==> src/rtl/fft_out_serializer.sv <==
// fft_out_serializer: FFT even/odd pair to one-sample stream with sample FIFO.
// Define FFT_SER_INDEX_EN to add the m_index output and the index_err pulse.
module fft_out_serializer #(
  parameter int N          = 32,
  parameter int WORD_SIZE  = 16,
  parameter int FIFO_DEPTH = 8,
  parameter int EN_THRESH  = 6
) (
  input  logic                   clk,
  input  logic                   reset,
  input  logic                   start,
  input  logic [2*WORD_SIZE-1:0] in_samp1,
  input  logic [2*WORD_SIZE-1:0] in_samp2,
  input  logic                   in_valid,
  output logic                   src_en,
  output logic [2*WORD_SIZE-1:0] m_data,
  output logic                   m_valid,
  input  logic                   m_ready,
  output logic                   m_last,
  output logic                   busy,
  output logic                   frame_done,
`ifdef FFT_SER_INDEX_EN
  output logic [$clog2(N)-1:0]   m_index,
  output logic                   index_err,
`endif
  output logic                   overflow
);

  localparam int SW   = 2 * WORD_SIZE;
  localparam int PW   = $clog2(FIFO_DEPTH);
  localparam int CW   = PW + 1;
  localparam int OW   = $clog2(N);
  localparam int PRW  = $clog2(N / 2) + 1;
  localparam int HALF = N / 2;

  typedef enum logic [1:0] {
    S_IDLE,
    S_RUN,
    S_DRAIN
  } state_e;

  state_e          state_q, state_d;
  logic [PW-1:0]   wr_ptr_q, wr_ptr_d;
  logic [PW-1:0]   rd_ptr_q, rd_ptr_d;
  logic [CW-1:0]   count_q, count_d;
  logic [PRW-1:0]  pairs_q, pairs_d;
  logic [OW-1:0]   out_cnt_q, out_cnt_d;
  logic            src_en_q, src_en_d;
  logic            ovf_q, ovf_d;
  logic            done_q, done_d;
  logic            busy_q, busy_d;
  logic [SW-1:0]   mem_q [FIFO_DEPTH];

  logic [PW-1:0]   wr_ptr_p1;
  logic [CW-1:0]   free_now;
  logic [CW-1:0]   free_nxt;
  logic            wr_ok;
  logic            drop;
  logic            accept;

  assign wr_ptr_p1 = wr_ptr_q + PW'(1);
  assign free_now  = CW'(FIFO_DEPTH) - count_q;
  assign wr_ok     = in_valid && (state_q == S_RUN)
                     && (free_now >= CW'(2));
  assign drop      = in_valid && !wr_ok;

  assign m_valid    = (count_q != '0);
  assign m_data     = m_valid ? mem_q[rd_ptr_q] : '0;
  assign m_last     = m_valid && (out_cnt_q == OW'(N - 1));
  assign accept     = m_valid && m_ready;
  assign src_en     = src_en_q;
  assign busy       = busy_q;
  assign frame_done = done_q;
  assign overflow   = ovf_q;

  // Next-state for FSM, pointers, counters and registered flags.
  always_comb begin
    state_d   = state_q;
    wr_ptr_d  = wr_ptr_q;
    rd_ptr_d  = rd_ptr_q;
    pairs_d   = pairs_q;
    out_cnt_d = out_cnt_q;
    ovf_d     = ovf_q;
    done_d    = 1'b0;
    count_d   = count_q
                + (wr_ok  ? CW'(2) : CW'(0))
                - (accept ? CW'(1) : CW'(0));
    if (drop) ovf_d = 1'b1;
    if (wr_ok) begin
      wr_ptr_d = wr_ptr_q + PW'(2);
      pairs_d  = pairs_q + PRW'(1);
    end
    if (accept) begin
      rd_ptr_d  = rd_ptr_q + PW'(1);
      out_cnt_d = out_cnt_q + OW'(1);
    end
    unique case (state_q)
      S_IDLE: begin
        if (start) begin
          state_d   = S_RUN;
          pairs_d   = '0;
          out_cnt_d = '0;
        end
      end
      S_RUN: begin
        if (pairs_d == PRW'(HALF)) state_d = S_DRAIN;
      end
      S_DRAIN: begin
        if (accept && m_last) begin
          state_d = S_IDLE;
          done_d  = 1'b1;
        end
      end
      default: state_d = S_IDLE;
    endcase
    busy_d   = (state_d != S_IDLE);
    free_nxt = CW'(FIFO_DEPTH) - count_d;
    src_en_d = (state_d == S_RUN)
               && (free_nxt >= CW'(EN_THRESH))
               && (pairs_d < PRW'(HALF));
  end

  // Control state with synchronous reset.
  always_ff @(posedge clk) begin
    if (reset) begin
      state_q   <= S_IDLE;
      wr_ptr_q  <= '0;
      rd_ptr_q  <= '0;
      count_q   <= '0;
      pairs_q   <= '0;
      out_cnt_q <= '0;
      src_en_q  <= 1'b0;
      ovf_q     <= 1'b0;
      done_q    <= 1'b0;
      busy_q    <= 1'b0;
    end else begin
      state_q   <= state_d;
      wr_ptr_q  <= wr_ptr_d;
      rd_ptr_q  <= rd_ptr_d;
      count_q   <= count_d;
      pairs_q   <= pairs_d;
      out_cnt_q <= out_cnt_d;
      src_en_q  <= src_en_d;
      ovf_q     <= ovf_d;
      done_q    <= done_d;
      busy_q    <= busy_d;
    end
  end

  // Sample storage; both halves of a pair land in one cycle.
  always_ff @(posedge clk) begin
    if (wr_ok) begin
      mem_q[wr_ptr_q]  <= in_samp1;
      mem_q[wr_ptr_p1] <= in_samp2;
    end
  end

`ifdef FFT_SER_INDEX_EN
  logic idx_err_q;

  assign m_index   = out_cnt_q;
  assign index_err = idx_err_q;

  // Flag a pair beyond the frame length.
  always_ff @(posedge clk) begin
    if (reset) begin
      idx_err_q <= 1'b0;
    end else begin
      idx_err_q <= in_valid && (state_q != S_IDLE)
                   && (pairs_q == PRW'(HALF));
    end
  end
`endif

endmodule

==> config.mk <==
export PLATFORM = asap7
export DESIGN_NAME = fft_out_serializer
export DESIGN_NICKNAME = d
export VERILOG_FILES = /design/src/rtl/fft_out_serializer.sv
export SDC_FILE = /design/constraint.sdc
export NUM_CORES = 1
export LEC_CHECK = 0
export ABC_AREA = 1
export BUFFER_PORTS_ARGS = -buffer_cell BUFx4_ASAP7_75t_R
export CORE_AREA = 2.5 2.5 27.6 27.8
export CORNER = BC
export DETAILED_ROUTE_END_ITERATION = 10
export DIE_AREA = 0 0 30.1 30.3
export MAX_ROUTING_LAYER = M5
export PLACE_DENSITY_LB_ADDON = 0.12
export SETUP_SLACK_MARGIN = 50.0
export SLEW_MARGIN = 20
export SYNTH_ARGS = -nofsm -noshare
export SYNTH_HDL_FRONTEND = slang
export SYNTH_SLANG_ARGS = --single-unit
==> constraint.sdc <==
# times in ps, capacitances in fF
create_clock -name clk -period 277 [get_ports clk]
set_clock_uncertainty 10 [all_clocks]
set_input_delay 13.85 -clock clk [delete_from_list [all_inputs] [get_ports clk]]
set_output_delay 13.85 -clock clk [all_outputs]
set_load 1 [all_outputs]
Word-level counts from Yosys, hierarchy flattened
Memory sizes are Yosys's and may differ from the RTL's. A register that Yosys moved wholly into a read port is not among the register bits. Index checks and enable logic that the tools add are counted.

Register bits: 26. Memory bits (writable): 256. Bits of input ports: 69. Output and inout bits: 38. Memories: 1.

Memory list: mem_q (words 8, width 32, read ports 1, clocked after memory_dff 1, wr ports 2, line 52) `logic [SW-1:0] mem_q [FIFO_DEPTH];`.

Add/sub/neg operators: 9. $lt $le $gt $ge: 3. Eq/ne operators: 5. Mux-type cells: 18. Bitwise logic cells: 1. Reductions and logical operators: 13.

Operators by type and width (number): $mux 32 (1); $mux 5 (6); $add 5x1->5 const B (2); $eq 5x5->1 const B (2); $logic_and 1x1->1 (8); $mux 2 (4); $sub 4x4->4 const A (2); $add 3x1->3 const B (2); $mux 3 (2); $pmux 2 s3 (1); $lt 5x5->1 const B (1); $add 4x2->4 (1); $eq 2x1->1 const B (2); $ge 4x2->1 const B (1); $ge 4x3->1 const B (1); $mux 1 (4); $reduce_bool 4->1 (1); $sub 4x1->4 (1); $add 3x2->3 const B (1); $eq 2x2->1 const B (1); $logic_not 2->1 (1); $reduce_bool 2->1 (1); $reduce_or 2->1 (1); $logic_not 1->1 (1); $not 1->1 (1).

Depth between registers and ports, before layout
Gate-level depths: netlist of run 1.

Depth in word-level cells: 10. Depth in mapped cells: 13.

Worst setup path before layout of run 1
Ideal clock, no wire load.

Kind: register to register. From: register count_q[0]. To: memory mem_q[3][0] in the netlist's numbering. Data arrival time: 213.7 ps. Required time: 252.0 ps. Path slack: 38.3 ps. Cell stages (with the launch flop): 11. Cells stage by stage: DFFHQNx1 -> INVx2 -> NAND2x1 -> NOR2x1 -> NOR2x2 -> NAND2x2 -> NOR2x2 -> NAND2x2 -> BUFx4f -> BUFx3 -> OA21x2.

RTL lines: start, declared (line 45) `logic [CW-1:0] count_q, count_d;`; start signal, assigned (line 140) `count_q <= count_d;`; end, declared (line 52).

==> impl_metrics.csv, run 1 <==
group,metric,value,unit
clock_tree,root_buffer,"BUFx8",
clock_tree,clock_path_buffers,3,
setup_path,critPathCaptureType,"primary output",
synth,synth-compound-area-share,32.59,%
timing,hold_viol,0,
synth,netlist_top_cells_count,"AO21x1 (326), DFFHQNx1 (284), NAND2x1 (273)",
synth,synth_seq_cells,284,
timing,rsz0062_at_grt,"true",
floorplanning,dieArea,912.0,um2
setup_path,arrival,259,ps
floorplanning,io_pins,107,
run,maxCapViolations,0,
floorplanning,rows,92,
cells_and_area,fin_nets,1972,
floorplanning,die_x,30.10,um
global_route,grt_pass1_vias,13168,
placement,place_congestion,0.5635,
drt,wl_m3,2834,um
setup_path,max_stage_delay,46,ps
drt,ant_nets,0,
drt,route.layer.m2.wl,2492,um
floorplanning,core,622.4,um2
synth,syn_area_per_cell,0.1327,um2
clock_tree,cts_buffers,17,
placement,io_buffers,106,
synth,synth-main-ff-cell,"DFFHQNx1",
synth,yosysSeqAreaShare,44.17,%
timing,worst_slew_pin_slew,89.79,ps
timing,relSlewSlack,71.94,%
global_route,grt_overflow,0,
timing,fmax,3537,MHz
placement,dpl.hpwl,2755,um
setup_path,critical_path.cell_chain,"BUFx12f, BUFx16f, AO21x1, AO21x1, AO21x1, AOI21x1, BUFx4",
floorplanning,die_h,30.30,um
status,status,"complete, but fails checks",
synth,synth.largest_area_cell,"DFFHQNx1",
drt,wl_m4,320,um
pwr,power_density,25510,nW/um2
cells_and_area,drive_gt1_share,55.81,%
placement,dp_slack,28.78,ps
timing,finalCriticalPeriod,282.7,ps
setup_path,critPathKind,"reg -> out",
synth,synthAdderAreaFrac,0,%
global_route,grt_use_total,9.099,%
synth,yosysWarnings,1,
clock_tree,cts.clk_slew.worst_paths,15,ps
synth,syn-cell-area,187.5,um2
setup_path,critPathSlowestCell,"DFFHQNx2",
timing,finalMaxSlewViolations,0,
timing,fin_ws,-5.702,ps
synth,synthSimpleGateAreaFrac,16.24,%
clock_tree,clock_sinks,284,
timing,tns,-24.33,ps
synth,synth-xor-area-share,0.7776,%
setup_path,crit_fanout,32,
timing,setup_viol,5,
cells_and_area,diodes,0,
clock_tree,cts_max_level,1,
drt,drc,0,
synth,synth.most_common_cell,"AO21x1",
synth,post-synth-top-area-fraction,44.17,%
floorplanning,initial_core_util,30.13,%
placement,placed_area,199.2,um2
setup_path,worstSetupStartpointType,"flip-flop",
pwr,p_leak,227.2,nW
drt,first_pass_iters,4,
synth,synth_comb_area_leader,"compound AO/OA/AOI/OAI gates",
drt,drt_wl_total,5768,um
synth,syn-num-nets,1482,
drt,first_iter_violations,195,
pwr,ir_worst_vdd,0.006684,V
drt,post_drt_wl_per_cell,2.752,um
clock_tree,clock_latency,66,ps
synth,synthCells,1413,
clock_tree,cts_tree,"done",
setup_path,worstPathRequired,253,ps
global_route,grt_pass1_wl,7997,um
cells_and_area,final_area,268.3,um2
drt,viasPerCell,6.948,
drt,dr_total_vias,14562,
worst_hold_path,hold_class,"in -> reg",
synth,yosys-top-cells-area,"DFFHQNx1 (44%), AO21x1 (15%), OA21x2 (14%), NAND2x1 (13%), BUFx2 (3.1%)",
timing,period_share,102.1,%
status,violations,"negative setup slack",
global_route,grt_max_degree,65,
cells_and_area,syn2layout_area_growth,43.08,%
setup_path,cpMostUsedCell,"AO21x1",
synth,synthArstFlopShare,0,%
synth,ys_types,28,
## flip-flops by register name, indices dropped and copies added (netlist names), named ones only
name and count:
busy 1, count_q 4, frame_done 1, mem_q 256, out_cnt_q 5, overflow 1, pairs_q 5, rd_ptr_q 3
src_en 1, state_q 2, wr_ptr_q 2
## critical path: cells and delay by family (launching register included)
kind	cells	cell delay [ps]
AOI/OAI and AO/OA	4	65
buffers and inverters	3	60
DFF	1	46
## final timing paths
path / start / endpoint / slack [ps] / depth (start not counted)
setup / recovery: flip-flop / m_data[28] / -6 / 7
hold / removal: reset / busy$_SDFF_PP0_ / 5 / 6
setup reg to reg: count_q[1]$_SDFF_PP0_ / mem_q[3][9]$_DFFE_PP_ / 19 / 13
hold reg to reg: mem_q[3][31]$_DFFE_PP_ / mem_q[3][31]$_DFFE_PP_ / 34 / 2
## cell usage in the layout, fill, tap and decap left out, types with 5 or more instances in the layout
cell	Yosys	final
DFFHQNx2	0	6
BUFx3	6	35
NAND2x2	3	151
AO21x1	326	326
BUFx16f	0	24
NOR2x1	27	23
BUFx2	80	271
NAND2x1	273	125
AND3x1	9	8
BUFx8	0	5
BUFx12f	6	77
INVx2	5	5
BUFx4	0	95
XOR2x2	6	6
BUFx6f	8	56
BUFx4f	8	33
AND2x2	10	10
AOI21x1	40	40
OA21x2	261	261
OAI21x1	10	10
DFFHQNx1	284	278
INVx1	31	28
NOR2x2	4	8
## area by class of cell
cell class / count / area (um2)
tap: 184 / 5.365
timing repair buffer: 577 / 69.15
fill: 3054 / 354.1
clock buffer: 26 / 6.371
multi-input combinational: 985 / 102.2
sequential: 284 / 82.90
inverter: 36 / 1.895
clock inverter: 2 / 0.1895
timing repair inverter: 2 / 0.2187
## logic make-up (layout without fill, tap and decap cells)
family	after synthesis	count (layout)
XOR/XNOR	9	9
buffers and inverters	144	643
AO/OA/AOI/OAI	638	638
flip-flops	284	284
AND/OR/NAND/NOR	338	338
## repair_timing
item / CTS / global route
endpoints found under the setup margin: 271 / 297
setup buffers: 49 / 34
hold buffers: 270 / 0
gates cloned: 52 / 26
hold endpoints to repair: 283 / 0
resized for setup: 229 / 247
pin swaps: 42 / 45
## report_power, final
group          internal [mW]  switching (mW)
Sequential              2.23           0.358
Clock                  0.636           0.576
Combinational           1.82            1.22
Total                   4.69            2.15
## metrics by stage
step           utilization (%)  hold slack [ps]  total power [mW]  instances
2_1_floorplan                -            9.422             4.307       1413
3_3_place_gp             32.01            23.99             4.875       1637
3_5_place_dp             32.01            23.56             4.873       1637
4_1_cts                  39.91           0.5995             6.538       2036
5_1_grt                  43.10            1.566             7.059       2096
6_report                 43.10            4.537             6.843       2096
## routing by layer
layer,track usage [%],part of all wire (%),up-vias
M1,-,-,5744
M2,17.01,43,8231
M3,14.14,49,494
M4,1.446,5.5,93
M5,1.184,2.1,0
M6,-,0,0
M7,-,0,-
Power figures use the tool's default switching activity.
==> run 2, diff against run 1 <==
--- a/config.mk
+++ b/config.mk
@@ -7,10 +7,10 @@
 export LEC_CHECK = 0
 export ABC_AREA = 1
 export BUFFER_PORTS_ARGS = -buffer_cell BUFx4_ASAP7_75t_R
-export CORE_AREA = 2.5 2.5 27.6 27.8
+export CORE_AREA = 2.5 2.5 20.3 38.2
 export CORNER = BC
 export DETAILED_ROUTE_END_ITERATION = 10
-export DIE_AREA = 0 0 30.1 30.3
+export DIE_AREA = 0 0 22.8 40.7
 export MAX_ROUTING_LAYER = M5
 export PLACE_DENSITY_LB_ADDON = 0.12
 export SETUP_SLACK_MARGIN = 50.0
==> run 2 against run 1 <==
The run still ends with negative setup slack unresolved. Combinational power hardly changed. Sequential share of layout area decreased by 0.32 points. Core utilization increased by 0.16 points. Via count is 0.72% lower. Worst setup slack better by 4.2 ps. Cell area up 1.0%. Critical endpoint is now m_data[25].
==> impl_metrics.csv, run 2 (synthesis gave the netlist of run 1 again) <==
group,metric,value,unit
status,status,"complete, but fails checks",
status,violations,"negative setup slack",
drt,dr_total_vias,14457,
cells_and_area,regMostFlops,"mem_q",
setup_path,rr_endpoint,"mem_q[3][18]$_DFFE_PP_",
placement,placed_area,202.3,um2
timing,setup_viol,1,
floorplanning,dieArea,928.0,um2
drt,first_pass_iters,4,
floorplanning,die_x,22.80,um
timing,rsz0062_at_grt,"true",
cells_and_area,drive_gt1_share,56.29,%
floorplanning,die_h,40.70,um
clock_tree,cts.clk_slew.worst_paths,19,ps
floorplanning,rows,131,
drt,post_drt_wl_per_cell,2.610,um
setup_path,max_stage_delay,49,ps
cells_and_area,final_common_cell,"AO21x1",
setup_path,cp_num_buf_inv,3,
worst_hold_path,hold_class,"in -> reg",
floorplanning,core,626.5,um2
global_route,grt_use_total,9.278,%
run,maxCapViolations,0,
placement,place_congestion,0.5569,
setup_path,cpMostUsedCell,"AO21x1",
setup_path,reg2reg_slack,22,ps
setup_path,worstSetupStartpointType,"flip-flop",
clock_tree,clock_latency,68,ps
drt,viasPerCell,6.635,
setup_path,worstSetupPathDepth,7,
clock_tree,cts_max_level,1,
floorplanning,io_pins,107,
clock_tree,clock_sinks,284,
setup_path,critPathCaptureType,"primary output",
setup_path,critical_path.cell_chain,"INVx3, BUFx12f, AO21x1, AO21x1, AO21x1, AOI21x1, BUFx4f",
drt,ant_nets,0,
global_route,grt_overflow,0,
drt,first_iter_violations,159,
setup_path,rr_startpoint,"count_q[0]$_SDFF_PP0_",
timing,hold_viol,0,
setup_path,crit_fanout,30,
pwr,ir_worst_vdd,0.007510,V
setup_path,critPathKind,"reg -> out",
worst_hold_path,holdPathEnd,"mem_q[0][7]$_DFFE_PP_",
setup_path,arrival,255,ps
timing,period_share,100.5,%
cells_and_area,diodes,0,
global_route,grt_max_degree,39,
pwr,power_density,25470,nW/um2
drt,drc,0,
pwr,p_leak,226.7,nW
floorplanning,initial_core_util,29.93,%
setup_path,critPathSlowestCell,"DFFHQNx2",
cells_and_area,reg_top3,"mem_q: 256 flops, out_cnt_q: 5 flops, pairs_q: 5 flops",
global_route,grt_pass1_vias,13770,
timing,fin_ws,-1.470,ps
timing,finalMaxSlewViolations,0,
global_route,grt_pass1_wl,8319,um
timing,fmax,3591,MHz
cells_and_area,syn2layout_area_growth,44.56,%
pwr,power.total,6.903,mW
worst_hold_path,holdPathStages,6,
worst_hold_path,min_from,"in_samp1[7]",
cells_and_area,most-common-layout-cells,"AO21x1 (325), DFFHQNx1 (278), BUFx2 (276)",
drt,drt_wl_total,5687,um
cells_and_area,largest_register_ffs,256,
setup_path,critPathTopFamily,"compound AO/OA/AOI/OAI gates",
cells_and_area,final_area,271.1,um2
clock_tree,cts_tree,"done",
setup_path,r2r_cells,15,
timing,finalCriticalPeriod,278.5,ps
clock_tree,root_buffer,"BUFx8",
cells_and_area,fin_nets,1976,
timing,relSlewSlack,71.43,%
clock_tree,clock_path_buffers,3,
placement,dpl.hpwl,3124,um
setup_path,worstPathRequired,253,ps
clock_tree,cts_buffers,16,
timing,worst_slew_pin_slew,91.41,ps
placement,io_buffers,106,
run 2: cell type report:
| type | count | area, um2 |
|---|---|---|
| clock buffers | 26 | 6.605 |
| clock inverters | 2 | 0.2916 |
| fillers | 3047 | 355.4 |
| inverters | 36 | 1.925 |
| multi-input cells | 985 | 102.5 |
| flip-flops and latches | 284 | 82.90 |
| well taps | 262 | 7.640 |
| repair buffers | 582 | 68.92 |
| repair inverters | 2 | 0.2479 |
run 2: through the flow:
stage               TNS (ps)  instances  setup WS, ps  utilization [%]  hold WS (ps)
floorplan                  0       1413         41.77                -         9.422
global placement           0       1733         28.54            32.29         24.16
detailed placement         0       1733         27.14            32.29         25.31
CTS                   -20.11       2151        -3.137            41.29        0.6744
global route          -212.4       2179        -9.498            43.27         3.805
finish                -1.470       2179        -1.470            43.27         6.359
run 2: worst min-delay path, delay by kind of cell:
family | cells | cell delay, ps
compound gates | 1 | 17
buf+inv | 5 | 67
run 2: worst max-delay path by stage:
stage                             endpoint                  start  slack, ps
floorplan            mem_q[7][0]$_DFFE_PP_  count_q[0]$_SDFF_PP0_         42
global placement    mem_q[1][22]$_DFFE_PP_  count_q[3]$_SDFF_PP0_         29
detailed placement  mem_q[1][22]$_DFFE_PP_  count_q[3]$_SDFF_PP0_         27
CTS                             m_data[21]              flip-flop         -3
global route                    m_data[14]              flip-flop         -9
finish                          m_data[25]              flip-flop         -1
run 2: timing repair:
action | 4_1_cts | 5_1_grt
gates resized for setup | 378 | 161
hold endpoints to repair | 284 | 0
setup buffers | 55 | 18
gates cloned | 63 | 10
pin swaps | 84 | 74
setup endpoints to repair | 285 | 298
hold buffers | 272 | 0
run 2: routing by layer:
layer / wire [um] / GRT usage [%] / vias to the layer above / part of all wire, %
M5: 103 / 1.107 / 0 / 1.8
M6: 0 / - / 0 / 0
M7: 0 / - / - / 0
M4: 295 / 1.437 / 74 / 5.2
M1: - / - / 5753 / -
M2: 2112 / 14.35 / 8195 / 37
M3: 3175 / 17.02 / 435 / 56
run 2: report_power, final:
part / internal [mW] / switching, mW / total (mW) / leakage (nW)
Clock: 0.671 / 0.585 / 1.26 / 6.73
Combinational: 1.83 / 1.24 / 3.07 / 181
Sequential: 2.23 / 0.351 / 2.58 / 39.1
==> run 3, diff against run 2 <==
--- a/config.mk
+++ b/config.mk
@@ -14,6 +14,7 @@
 export MAX_ROUTING_LAYER = M5
 export PLACE_DENSITY_LB_ADDON = 0.12
 export SETUP_SLACK_MARGIN = 50.0
+export SKIP_LAST_GASP = 1
 export SLEW_MARGIN = 20
 export SYNTH_ARGS = -nofsm -noshare
 export SYNTH_HDL_FRONTEND = slang
==> run 3 against run 2 <==
The run still ends with negative setup slack unresolved. Global-route usage is the same. Sequential share of layout area rose by 0.18 points. Hold slack improved by 0.57 ps. Die area unchanged. Sequential power about the same. Total power decreased by 0.45%. Non-clock buffer count up 1. Via count decreased by 0.46%. Wire length is 0.23% lower. Largest cell class unchanged.
==> impl_metrics.csv, run 3 (synthesis gave the netlist of run 1 again) <==
group,metric,value,unit
timing,rsz0062_at_grt,"true",
pwr,power.total,6.872,mW
run,maxCapViolations,0,
floorplanning,initial_core_util,29.93,%
clock_tree,root_buffer,"BUFx8",
global_route,grt_pass1_vias,13770,
floorplanning,die_h,40.70,um
status,violations,"negative setup slack",
timing,finalMaxSlewViolations,0,
cells_and_area,fin_nets,1977,
clock_tree,cts_max_level,1,
cells_and_area,most-common-layout-cells,"AO21x1 (325), DFFHQNx1 (278), BUFx2 (276)",
clock_tree,clock_sinks,284,
drt,post_drt_wl_per_cell,2.603,um
timing,finalCriticalPeriod,281.2,ps
placement,place_congestion,0.5569,
setup_path,crit_fanout,30,
pwr,ir_worst_vdd,0.007464,V
timing,relSlewSlack,71.42,%
cells_and_area,drive_gt1_share,55.21,%
floorplanning,rows,131,
setup_path,critPathKind,"reg -> out",
setup_path,rr_startpoint,"count_q[0]$_SDFF_PP0_",
cells_and_area,largest_register_ffs,256,
worst_hold_path,holdPathEnd,"mem_q[3][3]$_DFFE_PP_",
timing,fin_ws,-4.183,ps
status,status,"complete, but fails checks",
drt,viasPerCell,6.601,
timing,hold_viol,0,
setup_path,r2r_cells,15,
setup_path,reg2reg_slack,22,ps
drt,drc,0,
pwr,power_density,25500,nW/um2
placement,dpl.hpwl,3124,um
drt,first_iter_violations,151,
clock_tree,clock_latency,68,ps
global_route,grt_overflow,0,
floorplanning,io_pins,107,
clock_tree,clock_path_buffers,3,
cells_and_area,fill_cells,3044,
setup_path,worstPathRequired,253,ps
setup_path,cpMostUsedCell,"AO21x1",
cells_and_area,diodes,0,
drt,drt_wl_total,5674,um
floorplanning,dieArea,928.0,um2
global_route,grt_pass1_wl,8316,um
worst_hold_path,hold_class,"in -> reg",
cells_and_area,syn2layout_area_growth,43.72,%
worst_hold_path,min_from,"in_samp2[3]",
clock_tree,cts_tree,"done",
setup_path,critPathTopFamily,"compound AO/OA/AOI/OAI gates",
timing,worst_slew_pin_slew,91.44,ps
global_route,grt_max_degree,39,
setup_path,rr_endpoint,"mem_q[3][18]$_DFFE_PP_",
floorplanning,die_x,22.80,um
setup_path,max_stage_delay,49,ps
floorplanning,core,626.5,um2
setup_path,worstSetupStartpointType,"flip-flop",
placement,io_buffers,106,
global_route,grt_use_total,9.278,%
setup_path,critPathCaptureType,"primary output",
setup_path,cp_num_buf_inv,3,
clock_tree,cts.clk_slew.worst_paths,18,ps
setup_path,critPathSlowestCell,"DFFHQNx2",
drt,ant_nets,0,
timing,fmax,3556,MHz
clock_tree,cts_buffers,16,
cells_and_area,final_common_cell,"AO21x1",
timing,tns,-6.015,ps
drt,first_pass_iters,4,
pwr,p_leak,223.9,nW
cells_and_area,reg_top3,"mem_q: 256 flops, out_cnt_q: 5 flops, pairs_q: 5 flops",
setup_path,critical_path.cell_chain,"INVx3, BUFx12f, AO21x1, AO21x1, AO21x1, AOI21x1, BUFx4f",
timing,setup_viol,4,
setup_path,arrival,257,ps
setup_path,worstSetupPathDepth,7,
placement,placed_area,202.3,um2
worst_hold_path,holdPathStages,6,
cells_and_area,final_area,269.5,um2
cells_and_area,regMostFlops,"mem_q",
drt,dr_total_vias,14390,
cells_and_area,fin_util,43.02,%
timing,period_share,101.5,%
run 3: timing repair:
| item | CTS | global route |
|---|---|---|
| gates resized for setup | 344 | 171 |
| endpoints found under the hold margin | 284 | 0 |
| cloned | 63 | 10 |
| setup buffers | 55 | 19 |
| setup endpoints to repair | 285 | 298 |
| hold buffers | 272 | 0 |
| pin swaps | 40 | 48 |
run 3: metal layers:
metal | routed length, um | global-route usage (%) | vias up
M1 | - | - | 5754
M2 | 2119 | 14.37 | 8159
M3 | 3162 | 17.01 | 407
M4 | 289 | 1.437 | 70
M5 | 102 | 1.107 | 0
M6 | 0 | - | 0
M7 | 0 | - | -
run 3: area by class of cell:
class	instances	area (um2)	share of cell area (%)
multi-input cells	985	101.3	37.59
flip-flops and latches	284	82.90	30.76
repair buffers	583	68.58	25.45
well taps	262	7.640	2.835
clock buffers	26	6.605	2.451
inverters	36	1.925	0.7142
clock inverters	2	0.2916	0.1082
repair inverters	2	0.2333	0.08657
run 3: tightest hold or removal path, stage by stage:
cell	delay, ps
BUFx2	10
BUFx2	12
BUFx2	12
BUFx4	17
BUFx2	16
OA21x2	17
run 3: worst max-delay path by stage:
stage	startpoint	slack (ps)	end
floorplan	count_q[0]$_SDFF_PP0_	42	mem_q[7][0]$_DFFE_PP_
global placement	count_q[3]$_SDFF_PP0_	29	mem_q[1][22]$_DFFE_PP_
detailed placement	count_q[3]$_SDFF_PP0_	27	mem_q[1][22]$_DFFE_PP_
CTS	flip-flop	-3	m_data[21]
global route	flip-flop	-9	m_data[14]
finish	flip-flop	-4	m_data[25]
run 3: power by group:
part           switching, mW  internal (mW)
Combinational           1.24           1.82
Sequential             0.332           2.23
Clock                  0.585          0.671
run 3: stage by stage:
step / worst slack [ps] / std cells / hold WS (ps)
detailed placement: 27.14 / 1733 / 25.31
global route: -9.498 / 2180 / 3.805
CTS: -3.137 / 2151 / 0.6744
finish: -4.183 / 2180 / 6.929
global placement: 28.54 / 1733 / 24.16
floorplan: 41.77 / 1413 / 9.422
